## config.mk

```make
export PLATFORM = ihp-sg13g2
export DESIGN_NAME = buffer_sequencer
export DESIGN_NICKNAME = d
export VERILOG_FILES = /design/src/rtl/bufseq_pkg.sv /design/src/rtl/bufseq_dwell_cnt.sv /design/src/rtl/buffer_sequencer.sv
export SDC_FILE = /design/constraint.sdc
export NUM_CORES = 1
export LEC_CHECK = 0
export BUFFER_PORTS_ARGS = -buffer_cell sg13g2_buf_2
export CAP_MARGIN = 20
export CORE_UTILIZATION = 52
export CTS_BUF_LIST = sg13g2_buf_8
export DETAILED_ROUTE_END_ITERATION = 8
export PLACE_DENSITY = 0.76
export SYNTH_ARGS = -nofsm -noshare
export SYNTH_HDL_FRONTEND = slang
export SYNTH_SLANG_ARGS = --single-unit
export TNS_END_PERCENT = 10
```

## constraint.sdc

```tcl
create_clock -name clk -period 1.7 [get_ports clk]
set_clock_uncertainty 0.15 [all_clocks]
set_input_delay 0.255 -clock clk [delete_from_list [all_inputs] [get_ports clk]]
set_output_delay 0.255 -clock clk [all_outputs]
set_load 0.05 [all_outputs]
```

## src/rtl/bufseq_pkg.sv

```systemverilog
// Shared types and constants for the buffer sequencer.
// The play list lives in buffer SEQ_BUF; each entry is two bytes
// (index/END byte, then dwell byte).
package bufseq_pkg;

   localparam int BUFFER_WIDTH = 8;
   localparam int BUFFER_SIZE  = 32;
   localparam int NO_BUFS      = 8;
   localparam int MAX_ENTRIES  = BUFFER_SIZE / 2;

   localparam int BUFP_W   = $clog2(NO_BUFS);
   localparam int FIELDP_W = $clog2(BUFFER_SIZE);
   localparam int PTR_W    = $clog2(MAX_ENTRIES);

   localparam logic [BUFP_W-1:0] SEQ_BUF = '0;

   // Index byte layout: bit 7 marks a terminator, bits [2:0] select the buffer.
   localparam int END_BIT = 7;
   localparam int IDX_W   = 3;

   typedef enum logic [2:0] {
      IDLE,
      FETCH_IDX,
      FETCH_DWELL,
      RUN,
      DONE
   } bufseq_state_e;

   // Last counter value of an entry; a dwell of 0 plays like a dwell of 1.
   function automatic logic [BUFFER_WIDTH-1:0] dwell_last(input logic [BUFFER_WIDTH-1:0] dwell);
      if (dwell == '0) begin
         return '0;
      end
      return dwell - 1'b1;
   endfunction

endpackage

```

## src/rtl/bufseq_dwell_cnt.sv

```systemverilog
// Step counter for one play-list entry. tc_o fires on the step that
// completes the programmed dwell (counter = max(dwell,1)-1 with en_i high).
module bufseq_dwell_cnt
   import bufseq_pkg::*;
(
   input  logic                    clk,
   input  logic                    rst_n,
   input  logic                    clr_i,
   input  logic                    en_i,
   input  logic [BUFFER_WIDTH-1:0] dwell_i,
   output logic                    tc_o
);

   logic [BUFFER_WIDTH-1:0] cnt_q;
   logic [BUFFER_WIDTH-1:0] cnt_d;

   // Next count: clear wins over a step.
   always_comb begin
      cnt_d = cnt_q;
      if (clr_i) begin
         cnt_d = '0;
      end else if (en_i) begin
         cnt_d = cnt_q + 1'b1;
      end
   end

   // Counter register.
   always_ff @(posedge clk or negedge rst_n) begin
      if (!rst_n) begin
         cnt_q <= '0;
      end else begin
         cnt_q <= cnt_d;
      end
   end

   assign tc_o = en_i && (cnt_q == dwell_last(dwell_i));

endmodule

```

## src/rtl/buffer_sequencer.sv

```systemverilog
// Play-list sequencer for the pattern buffer bank.
// Walks the list in buffer SEQ_BUF, drives bufp for each entry's dwell,
// and shares the bank's field port with the core (the core is locked out
// only during the two fetch cycles of each entry).
// Optional feature: define BUFSEQ_LOOP_EN to add the loop input, which
// restarts the list at its end instead of finishing.
//
// Core handshake: core_gnt is a combinational grant; a core request
// (core_field_write/core_fieldp) must be held until core_gnt is seen high,
// and field_write is only ever core_field_write qualified by core_gnt.
module buffer_sequencer
   import bufseq_pkg::*;
(
   input  logic                    clk,
   input  logic                    rst_n,
   input  logic                    start,
   input  logic                    stop,
   input  logic                    step,
`ifdef BUFSEQ_LOOP_EN
   input  logic                    loop,
`endif
   output logic [BUFP_W-1:0]       bufp,
   output logic [FIELDP_W-1:0]     fieldp,
   input  logic [BUFFER_WIDTH-1:0] field_byte,
   output logic                    field_write,
   input  logic [FIELDP_W-1:0]     core_fieldp,
   input  logic                    core_field_write,
   output logic                    core_gnt,
   output logic                    busy,
   output logic                    done,
   output logic [PTR_W-1:0]        cur_entry
);

   bufseq_state_e           state_q, state_d;
   logic [PTR_W-1:0]        ptr_q, ptr_d;
   logic [BUFP_W-1:0]       bufp_q, bufp_d;
   logic [IDX_W-1:0]        idx_q, idx_d;
   logic [BUFFER_WIDTH-1:0] dwell_q, dwell_d;
   logic                    busy_q, busy_d;
   logic                    done_q, done_d;
   logic                    cnt_clr;
   logic                    cnt_en;
   logic                    cnt_tc;
   logic                    loop_w;
   logic                    last_entry;

`ifdef BUFSEQ_LOOP_EN
   assign loop_w = loop;
`else
   assign loop_w = 1'b0;
`endif

   assign last_entry = (ptr_q == PTR_W'(MAX_ENTRIES - 1));
   assign cnt_en     = (state_q == RUN) && step;

   bufseq_dwell_cnt u_dwell_cnt (
      .clk     (clk),
      .rst_n   (rst_n),
      .clr_i   (cnt_clr),
      .en_i    (cnt_en),
      .dwell_i (dwell_q),
      .tc_o    (cnt_tc)
   );

   // Next-state and registered-output logic; stop overrides everything.
   always_comb begin
      state_d = state_q;
      ptr_d   = ptr_q;
      bufp_d  = bufp_q;
      idx_d   = idx_q;
      dwell_d = dwell_q;
      cnt_clr = 1'b0;
      if (stop) begin
         state_d = IDLE;
      end else begin
         case (state_q)
            IDLE: begin
               if (start) begin
                  state_d = FETCH_IDX;
                  ptr_d   = '0;
                  bufp_d  = SEQ_BUF;
               end
            end
            FETCH_IDX: begin
               if (field_byte[END_BIT]) begin
                  if (loop_w) begin
                     state_d = FETCH_IDX;
                     ptr_d   = '0;
                  end else begin
                     state_d = DONE;
                  end
               end else begin
                  idx_d   = field_byte[IDX_W-1:0];
                  state_d = FETCH_DWELL;
               end
            end
            FETCH_DWELL: begin
               dwell_d = field_byte;
               cnt_clr = 1'b1;
               bufp_d  = idx_q;
               state_d = RUN;
            end
            RUN: begin
               if (cnt_tc) begin
                  ptr_d = ptr_q + 1'b1;
                  // Running off entry 15 is an implicit end of list.
                  if (last_entry && !loop_w) begin
                     state_d = DONE;
                  end else begin
                     state_d = FETCH_IDX;
                     bufp_d  = SEQ_BUF;
                  end
               end
            end
            DONE: begin
               state_d = IDLE;
            end
            default: begin
               state_d = IDLE;
            end
         endcase
      end
      busy_d = (state_d != IDLE);
      done_d = (state_d == DONE);
   end

   // State and registered outputs.
   always_ff @(posedge clk or negedge rst_n) begin
      if (!rst_n) begin
         state_q <= IDLE;
         ptr_q   <= '0;
         bufp_q  <= SEQ_BUF;
         idx_q   <= '0;
         dwell_q <= '0;
         busy_q  <= 1'b0;
         done_q  <= 1'b0;
      end else begin
         state_q <= state_d;
         ptr_q   <= ptr_d;
         bufp_q  <= bufp_d;
         idx_q   <= idx_d;
         dwell_q <= dwell_d;
         busy_q  <= busy_d;
         done_q  <= done_d;
      end
   end

   // Field port mux: the sequencer owns it only while fetching list bytes.
   always_comb begin
      core_gnt    = 1'b1;
      fieldp      = core_fieldp;
      field_write = 1'b0;
      case (state_q)
         FETCH_IDX: begin
            core_gnt = 1'b0;
            fieldp   = {ptr_q, 1'b0};
         end
         FETCH_DWELL: begin
            core_gnt = 1'b0;
            fieldp   = {ptr_q, 1'b1};
         end
         default: begin
            core_gnt = 1'b1;
            fieldp   = core_fieldp;
         end
      endcase
      field_write = core_gnt && core_field_write;
   end

   assign bufp      = bufp_q;
   assign busy      = busy_q;
   assign done      = done_q;
   assign cur_entry = ptr_q;

endmodule

```

==> impl_results.md, run 1 <==
* Status: complete, but fails checks
* Failing checks: setup timing
* Share of cells above drive strength 1 at between 20% and 30%
* Critical Path Slowest Stage Cell: or4_1
* Final min period at between 1.5 and 2 ns
* Row cnt at 20
* CP Class: reg2reg
* DRC at 0
* Die width at ~120 µm
* Worst slew pin tran at about 0.22 ns
* Yosys reg bits at 30
* Worst Setup SP: dwell_q[0]
* Syn Area/Cell at ~16 µm²
* Top Ports at 35
* Critical Path End Type: flop
* Most used DFF post-synth: dfrbpq_1
* First-pass GRT wire length at ~10000 µm
* Clk sinks at 30
* GRT Resource Usage Total at 7.06%
* Post-synthesis cell type count at 35
* Hold Worst Slack at between 0.1 and 0.15 ns
* Synth Instances at 205
* Synth top area cells: dfrbpq_1 (44%), mux2_1 (7.0%), o21ai_1 (4.6%), nand2_1 (3.5%), nor2_1 (3.5%)
* Leak pwr at 142 nW
* Pre-antenna DRT Iters at 4
* Crit share post-route at 105%
* Max clock buf depth at 2
* Endpoints failing hold at 0
* Clock Latency Late Sink at around 0.17 ns
* FF+latch area at 0.00148 mm²
* CP delay by family, top: simple AND/OR/NAND/NOR gates
* Post-CTS Hold Buffers at 0
* Vias/cell at 6.45
* FF-to-FF Start: dwell_q[0]
* P&R area growth vs syn at 24.7%
* Core area at 0.00602 mm²
* Max stage delay on crit path at between 0.3 and 0.4 ns
* DP Wirelength at around 5200 µm
* Layout fillers at 294
* Register clock-pin slew on the reported worst setup and hold paths at about 0.02 ns
* Crit path DAT at about 1.7 ns
* Pwr Density at about 650 mW/mm²
* Worst endpoint required time at about 1.6 ns
* Commonest cells in the netlist: dfrbpq_1 (30), o21ai_1 (17), nand2_1 (16), nor2_1 (16), mux2_1 (13)
* Gpl congestion at around 0.48
* RSZ-0062 raised after global routing: true
* Final Slew Violations at 0
* Vias in the first global route at between 1500 and 2000
* Hold WC Path Type: in2reg
* Yosys warnings at 1
* CTS tree: done
* Critical path, cell by cell: or4_1, buf_1, nor3_1, or2_1, a22oi_1, or4_1, or3_1, a221oi_1
* Initial antenna violation count at 0
* Core Util, Final at between 60% and 70%
* Cell taking the most area after synthesis: dfrbpq_1
* Die Span Y at approximately 120 µm
* Max-cap violations at 0
* WL/cell at ~25 µm
* Critical Path Sink: cur_entry[0]
* Most numerous cell in the Yosys netlist: dfrbpq_1
* Final ANT Viol Nets at 0
* R2R Path End: cur_entry[0]
* Fmax at 0.562 GHz
* Die footprint at ~0.013 mm²
* Starting density of the core at a little under three fifths
* Reg2Reg Depth at 8
* Multi-input gate area at around 0.0018 mm²
* Via count at about 1800
* Grt ovf at 0
* Worst rel slew slack at 91.1%
* Post-layout nets at slightly above 300
* Setup ws final at -0.0781 ns
* H-Tree Depth at 3
* Crit path launch type: flop
* Final cell count without fillers at ~290
* Reg2Reg Setup Slack at -0.08 ns
* Iter 0 DRT Violations at 150
* Largest net degree at the start of global routing at 9
* # setup viols final at 4
* Placed instance count at 259
* Final wirelength at ~7000 µm
* Critical Path Stages at 8
* Setup TNS at -0.158 ns
* Clock root buffer: buf_8
* CTS Buf Count at 9
* Mapped Area at approximately 0.0034 mm²
* Crit path top cell by count: or4_1
* Pwr Total at approximately 2.7 mW
* I/O Buffers at 34
* Sequential element share of the synthesized area at between 40% and 50%
* Pins over their fanout limit at 0
* Max VDD drop at 7.25 mV
* Syn_nets at between 200 and 250
* CP Max Fanout at 8
* # Taps at 0
* Diode count at 0
* Buf+Inv Stages, Crit Path at 1
* Area share of the leading cell type in the synthesized netlist at between 40% and 50%
==> state kept, by name (all words and copies together) (netlist names) <==
| register | count |
|---|---|
| done | 1 |
| dwell_q | 8 |
| state_q | 2 |
| bufp | 3 |
| cur_entry | 4 |
| idx_q | 3 |
| busy | 1 |
| u_dwell_cnt.cnt_q | 8 |
==> kinds of logic after synthesis <==
| logic type | synth area share (%) |
|---|---|
| multiplexers | 7.63 |
| flip-flops | 43.9 |
| AO/OA/AOI/OAI | 12.0 |
| buffers and inverters | 4.66 |
| XOR/XNOR | 5.63 |
| AND/OR/NAND/NOR | 26.2 |
==> metrics by stage <==
| stage | instance area [µm²] | worst slack (ns) |
|---|---|---|
| 3_5_place_dp | 3760 | -0.0490 |
| 4_1_cts | 4000 | 0.0137 |
| 2_1_floorplan | 3350 | 0.0737 |
| 5_1_grt | 4180 | -0.129 |
| 6_report | 4180 | -0.0781 |
| 3_3_place_gp | 3760 | 0.0367 |
==> area by class of cell <==
type,instances,area share [%]
multi-input combinational,158,42.4
sequential,30,35.3
timing repair buffer,77,15.7
clock buffer,9,5.08
inverter,9,1.17
clock inverter,2,0.261
==> tightest hold or removal path: stages <==
cell     delay (ns)
buf_2          0.08
nand2_1        0.04
o21ai_1        0.04
==> power breakdown <==
group | internal [mW] | total, mW | switching (mW)
logic | 0.379 | 0.833 | 0.454
registers | 1.18 | 1.28 | 0.0996
clock network | 0.391 | 0.600 | 0.209
==> worst min path at each step <==
| stage | slack (ns) | from | endpoint | cells past startpoint |
|---|---|---|---|---|
| 2_1_floorplan | 0.15 | idx_q[0] | idx_q[0] | 1 |
| 3_3_place_gp | 0.15 | bufp[0] | bufp[0] | 2 |
| 3_5_place_dp | 0.15 | bufp[2] | bufp[2] | 2 |
| 4_1_cts | 0.13 | field_byte[4] | dwell_q[4] | 2 |
| 5_1_grt | 0.13 | field_byte[5] | dwell_q[5] | 2 |
| 6_report | 0.13 | field_byte[7] | dwell_q[7] | 3 |
==> per-layer routing <==
metal / GRT usage (%) / routed length, µm
Metal2: 19.6 / 3890
Metal5: 0 / 7
Metal3: 9.82 / 2770
Metal4: 0.176 / 383
==> layout by cell type (no fill, tap or decap), types with 5 or more instances in the layout <==
cell,instances
buf_8,10
a21oi_1,6
nor3_1,6
nor4_1,7
or2_1,5
mux2_1,13
xnor2_1,8
and2_1,6
o21ai_1,17
xor2_1,5
nand2_1,15
inv_1,11
dfrbpq_1,26
a22oi_1,9
buf_2,41
buf_1,34
nand3_1,6
nor2_1,15
nor2b_1,5
==> what timing repair did <==
| item | CTS | global route |
|---|---|---|
| pin swaps | 5 | 19 |
| setup buffers | 0 | 15 |
| gates resized for setup | 3 | 14 |
| endpoints found under the setup margin | 3 | 14 |
Note: power is estimated with default switching activity, not from simulation.
==> inputs of run 2 (changes only) <==
--- a/config.mk
+++ b/config.mk
@@ -5,12 +5,12 @@
 export SDC_FILE = /design/constraint.sdc
 export NUM_CORES = 1
 export LEC_CHECK = 0
-export BUFFER_PORTS_ARGS = -buffer_cell sg13g2_buf_2
 export CAP_MARGIN = 20
-export CORE_UTILIZATION = 52
+export CORE_UTILIZATION = 55
 export CTS_BUF_LIST = sg13g2_buf_8
 export DETAILED_ROUTE_END_ITERATION = 8
-export PLACE_DENSITY = 0.76
+export DONT_BUFFER_PORTS = 1
+export PLACE_DENSITY = 0.73
 export SYNTH_ARGS = -nofsm -noshare
 export SYNTH_HDL_FRONTEND = slang
 export SYNTH_SLANG_ARGS = --single-unit
==> impl_results.md, run 2 (synthesis gave the netlist of run 1 again) <==
* Via count at 1786 (-2.9%)
* Grt ovf at 0 (unchanged)
* Fmax at 0.578 GHz (+2.8%)
* Final ANT Viol Nets at 0 (unchanged)
* WL/cell at 26.9 µm (+8.7%)
* H-Tree Depth at 3 (unchanged)
* Max VDD drop at 4.51 mV (-38%)
* Setup ws final at -0.0295 ns (+0.0486 ns)
* Commonest non-fill, non-tap cell in the layout: buf_1
* Die Span Y at 113 µm (-1.9%)
* GRT busiest layer: Metal2
* Pre-antenna DRT Iters at 4 (unchanged)
* Most frequent cells in the layout: buf_1 (43), dfrbpq_1 (26), o21ai_1 (17)
* Row cnt at 20 (unchanged)
* Share of cells above drive strength 1 at 14.0% (-11 points)
* Hold WC Path Type: in2async
* P&R area growth vs syn at 17.7%
* Status: complete, but fails checks
* Layout fillers at 283 (-3.7%)
* Metal2 usage at 22.1% (+2.6 points)
* Diode count at 0 (unchanged)
* Die footprint at 0.0128 mm² (-3.8%)
* Post-layout nets at 277 (-8.9%)
* Endpoints failing hold at 0 (unchanged)
* Clock Latency Late Sink at 0.17 ns (about the same)
* Pins over their fanout limit at 0 (unchanged)
* FF+latch area at 0.00148 mm² (unchanged)
* Multi-input gate area at 0.00180 mm² (+1.6%)
* Crit path launch type: flop
* DP Wirelength at 4990 µm (-3.5%)
* Metal3 Use GR at 11.6% (+1.7 points)
* Core area at 0.00588 mm² (-2.4%)
* Worst rel slew slack at 86.8% (-4.3 points)
* Initial antenna violation count at 0 (unchanged)
* Iter 0 DRT Violations at 110 (-27%)
* Core Util, Final at 67.1% (-2.3 points)
* Pwr Density at 690 mW/mm² (+6.4%)
* Top Ports at 35 (unchanged)
* Starting density of the core at 57.0% (+1.4 points)
* Clock root buffer: buf_8
* First-pass GRT wire length at 11100 µm (+5.8%)
* Metal4 Usage GRT at 0.416% (+0.24 points)
* Failing checks: setup timing
* # Taps at 0 (unchanged)
* Worst slew pin tran at 0.331 ns (+0.108 ns)
* Crit path DAT at 1.60 ns (-0.05 ns)
* Routed wl Metal4 at 500 µm (+31%)
* CP Class: reg2reg
* RSZ-0062 raised after global routing: true
* GRT Resource Usage Total at 8.20% (+1.1 points)
* Gpl congestion at 0.496 (+3.1%)
* Hold Worst Slack at 0.0329 ns (-0.0985 ns)
* Final Slew Violations at 0 (unchanged)
* Leak pwr at 145 nW (+1.9%)
* Vias/cell at 6.92 (+7.3%)
* Crit share post-route at 102% (-2.9 points)
* Largest net degree at the start of global routing at 31 (+22)
* I/O Buffers at 0 (-100%)
* Max-cap violations at 0 (unchanged)
* CP Max Fanout at 6 (-2)
* DRC at 0 (unchanged)
* CTS Buf Count at 9 (unchanged)
* Register clock-pin slew on the reported worst setup and hold paths at 0.03 ns (about the same)
* Final wirelength at 6930 µm (-1.6%)
* Critical Path End Type: flop
* Final min period at 1.73 ns (-0.0486 ns)
* Vias in the first global route at 1693 (+1.9%)
* Worst endpoint required time at 1.58 ns (about the same)
* Die width at 113 µm (-1.9%)
* Clk sinks at 30 (unchanged)
* DR WL Metal3 at 2790 µm (+0.94%)
* Metal2 Wirelength at 3640 µm (-6.3%)
* CTS tree: done
* # setup viols final at 2 (-2)
* Max clock buf depth at 2 (unchanged)
## run 2: where the power goes
| group | internal, mW | switching (mW) |
|---|---|---|
| Sequential | 1.18 | 0.127 |
| Combinational | 0.373 | 0.444 |
| Clock | 0.391 | 0.208 |
| Total | 1.94 | 0.780 |
## run 2: final timing paths
check,start,cells after the start,to,slack [ns]
worst max-delay path,dwell_q[3],9,cur_entry[0],-0.03
worst min-delay path,rst_n,0,done,0.03
worst max register to register,dwell_q[3],9,cur_entry[0],-0.03
worst min register to register,idx_q[1],1,idx_q[1],0.18
max in group asynchronous,rst_n,0,dwell_q[4],1.33
min in group clk,field_byte[7],2,dwell_q[7],0.05
## run 2: metal layers
metal,share of wire (%),up-vias
Metal1,-,867
Metal2,52,824
Metal3,40,95
Metal4,7.2,0
Metal5,0,-
## run 2: critical path, stage by stage, from the launching register on
cell and delay [ns]:
dfrbpq_2 0.21, or4_1 0.23, buf_4 0.09, buf_2 0.09
nor3_2 0.07, nand3b_1 0.09, nand4_1 0.14, or2_2 0.21
or3_1 0.16, a221oi_1 0.14
## run 2: timing repair
| item | CTS | global route |
|---|---|---|
| hold buffers | 1 | 0 |
| setup buffers | 12 | 6 |
| resized for setup | 6 | 9 |
| endpoints found under the setup margin | 9 | 15 |
| pin swaps | 7 | 12 |
| endpoints found under the hold margin | 1 | 0 |
## run 2: layout make-up
class,instances,share of cell area (%)
multi-input cells,158,45.7
inverters,9,1.24
repair buffers,50,9.98
clock buffers,9,5.38
clock inverters,2,0.276
flip-flops and latches,30,37.4
## run 2: through the flow
step	std cells	TNS [ns]	setup WS, ns	cell area [µm²]	power [mW]
2_1_floorplan	205	0	0.0737	3350	1.81
3_3_place_gp	228	0	0.00384	3470	1.92
3_5_place_dp	228	-0.273	-0.0787	3470	1.96
4_1_cts	252	0	0.00405	3840	2.63
5_1_grt	258	-0.620	-0.0979	3940	2.86
6_report	258	-0.0399	-0.0295	3940	2.72
==> inputs of run 3 (changes only) <==
--- a/config.mk
+++ b/config.mk
@@ -5,6 +5,7 @@
 export SDC_FILE = /design/constraint.sdc
 export NUM_CORES = 1
 export LEC_CHECK = 0
+export ABC_AREA = 1
 export CAP_MARGIN = 20
 export CORE_UTILIZATION = 55
 export CTS_BUF_LIST = sg13g2_buf_8
==> impl_results.md, run 3 <==
* Status: completed
* Final wirelength at 5300 µm (-24%)
* Pre-antenna DRT Iters at 4 (unchanged)
* Max stage delay on crit path at 0.22 ns (about the same)
* Hold Worst Slack at 0.0376 ns (+0.00475 ns)
* Diode count at 0 (unchanged)
* CP Max Fanout at 8 (+2)
* Sequential element share of the synthesized area at 46.2% (+2.4 points)
* Crit path launch type: flop
* Vias in the first global route at 1473 (-13%)
* Area share of the leading cell type in the synthesized netlist at 46.2% (+2.4 points)
* CP Class: reg2reg
* Clock root buffer: buf_8
* Vias/cell at 5.81 (-16%)
* Core area at 0.00541 mm² (-7.9%)
* Grt ovf at 0 (unchanged)
* Final min period at 1.64 ns (-0.0848 ns)
* Crit path DAT at 1.54 ns (-0.06 ns)
* CP delay by family, top: simple AND/OR/NAND/NOR gates
* Reg power frac at 51.9% (+4.0 points)
* Max clock buf depth at 2 (unchanged)
* Clk pwr share at 24.6% (+2.6 points)
* Starting density of the core at 58.7% (+1.7 points)
* Sw frac at 25.5% (-3.2 points)
* Hold WC Path Type: in2async
* Post-layout nets at 277 (unchanged)
* Critical Path Slowest Stage Cell: dfrbpq_1
* Synth Instances at 226 (+10%)
* Mapped Area at 0.00318 mm² (-5.1%)
* Clock Latency Late Sink at 0.17 ns (about the same)
* Final Slew Violations at 0 (unchanged)
* Die footprint at 0.0123 mm² (-3.6%)
* Buf+Inv Stages, Crit Path at 2 (unchanged)
* Cell internal pwr at 1.78 mW (-8.3%)
* Most numerous cell in the Yosys netlist: nand2_1
* Iter 0 DRT Violations at 79 (-28%)
* Critical Path End Type: flop
* Crit share post-route at 96.7% (-5.0 points)
* Synth top area cells: dfrbpq_1 (46%), nand2_1 (11%), nor2_1 (5.5%), inv_1 (4.3%), nor3_1 (4.0%)
* Largest net degree at the start of global routing at 31 (unchanged)
* Most used DFF post-synth: dfrbpq_1
* Commonest cells in the netlist: nand2_1 (49), dfrbpq_1 (30), inv_1 (25), nor2_1 (24), nor3_1 (14)
* Syn Area/Cell at 14.1 µm² (-14%)
* RSZ-0062 raised after global routing: true
* Placed inst area at 0.00328 mm² (-5.5%)
* CTS tree: done
* Register clock-pin slew on the reported worst setup and hold paths at 0.02 ns (about the same)
* Post-synthesis cell type count at 24 (-31%)
* H-Tree Depth at 3 (unchanged)
* Gpl congestion at 0.472 (-4.8%)
* Leak pwr at 133 nW (-8.1%)
* Cell taking the most area after synthesis: dfrbpq_1
* Max-cap violations at 0 (unchanged)
* Yosys warnings at 1 (unchanged)
* Layout fillers at 283 (unchanged)
* Syn_nets at 245 (+9.4%)
* FF+latch area at 0.00147 mm² (-0.25%)
* Final instance area at 0.00358 mm² (-9.3%)
* Crit path top cell by count: nand2_2
* CTS Buf Count at 9 (unchanged)
* Multi-input gate area at 0.00148 mm² (-18%)
* P&R area growth vs syn at 12.6%
* Critical path, cell by cell: inv_8, nand4_1, nor2_2, nand3_1, buf_4, nand2_2, xnor2_1, nand2_2, nor2_2, nand2_2, nand2_2, nand3_1, nand2_1, nand2_1
* GRT Resource Usage Total at 6.40% (-1.8 points)
* Comb pwr share at 23.5% (-6.5 points)
* I/O Buffers at 0 (unchanged)
* Die width at 111 µm (-1.8%)
* Commonest non-fill, non-tap cell in the layout: nand2_1
* Via count at 1500 (-16%)
* Pwr Density at 668 mW/mm² (-3.2%)
* Pins over their fanout limit at 0 (unchanged)
* Endpoints failing hold at 0 (unchanged)
* Sw Pwr at 0.609 mW (-22%)
* Clk sinks at 30 (unchanged)
* First-pass GRT wire length at 8600 µm (-22%)
* Row cnt at 19 (-5.0%)
* # setup viols final at 0 (-2)
* Die Span Y at 111 µm (-1.8%)
* Share of cells above drive strength 1 at 13.2% (-0.78 points)
* # Taps at 0 (unchanged)
* Final cell count without fillers at 258 (unchanged)
* Initial antenna violation count at 0 (unchanged)
* Pwr Total at 2.39 mW (-12%)
* Most frequent cells in the layout: nand2_1 (48), dfrbpq_1 (28), inv_1 (27)
* Final ANT Viol Nets at 0 (unchanged)
* DP Wirelength at 4140 µm (-17%)
* Placed instance count at 239 (+4.8%)
* DRC at 0 (unchanged)
* WL/cell at 20.5 µm (-24%)
* Yosys reg bits at 30 (unchanged)
* Fmax at 0.608 GHz (+5.2%)
* Max VDD drop at 6.70 mV (+49%)
* Worst endpoint required time at 1.60 ns (+0.02 ns)
* Worst slew pin tran at 0.325 ns (-0.00586 ns)
* Top Ports at 35 (unchanged)
* Worst rel slew slack at 87.0% (+0.23 points)
[run 3: cell types whose count changed in the layout (fill, tap and decap cells not counted), moves of 8 or more]
cell / before / now
mux2_1: 13 / 5
nand2_2: 0 / 9
nand2_1: 16 / 48
buf_1: 43 / 20
a22oi_1: 9 / 1
inv_1: 11 / 27
nor2_1: 15 / 23
[run 3: cell type report]
type	count	area share, %
Multi-Input combinational cell	163	41.5
Timing Repair Buffer	25	5.68
Clock inverter	2	0.304
Clock buffer	9	5.93
Sequential cell	30	41.2
Inverter	29	5.43
[run 3: path summary, 6_finish.rpt]
path                               start                   end  slack, ns  depth (start not counted)
min in group clk           field_byte[6]            dwell_q[6]       0.04                          2
max in group asynchronous          rst_n               bufp[1]       1.34                          0
min                                rst_n  u_dwell_cnt.cnt_q[6]       0.04                          0
max                           dwell_q[4]          cur_entry[3]       0.06                         14
min reg2reg                     idx_q[1]              idx_q[1]       0.15                          2
max reg2reg                   dwell_q[4]          cur_entry[3]       0.06                         14
[run 3: metal layers]
| layer | global-route usage [%] | wire length [µm] | vias to the layer above |
|---|---|---|---|
| Metal1 | - | - | 816 |
| Metal2 | 15.7 | 2780 | 652 |
| Metal3 | 10.5 | 2350 | 32 |
| Metal4 | 0 | 170 | 0 |
| Metal5 | 0 | 0 | - |
[run 3: stage by stage]
step                      setup TNS (ns)  util [%]  setup WS (ns)
after detailed placement               0      60.6        0.00952
after floorplan                        0         -         0.0597
final                                  0      66.1         0.0553
after global routing              -0.600      66.1         -0.108
after global placement                 0      60.6         0.0361
after CTS                              0      65.0        0.00287
[run 3: power by group through the flow]
stage / clock network (mW) / logic (mW) / registers, mW
floorplan: 0 / 0.420 / 1.26
global placement: 0 / 0.522 / 1.24
detailed placement: 0 / 0.538 / 1.25
CTS: 0.597 / 0.539 / 1.24
global route: 0.632 / 0.623 / 1.25
finish: 0.587 / 0.563 / 1.24
[run 3: logic make-up (layout without fill, tap and decap cells)]
| family | after synthesis | after routing | share of synthesized area (%) |
|---|---|---|---|
| flip-flops | 30 | 30 | 46.2 |
| buffers and inverters | 33 | 65 | 7.31 |
| AND/OR/NAND/NOR | 132 | 132 | 34.8 |
| XOR/XNOR | 7 | 7 | 3.20 |
| multiplexers | 5 | 5 | 2.85 |
| AO/OA/AOI/OAI | 19 | 19 | 5.59 |
[run 3: repair_timing]
action	4_1_cts	5_1_grt
hold endpoints to repair	1	0
hold buffers	1	0
setup buffers	0	7
gates resized for setup	0	4
endpoints found under the setup margin	0	10
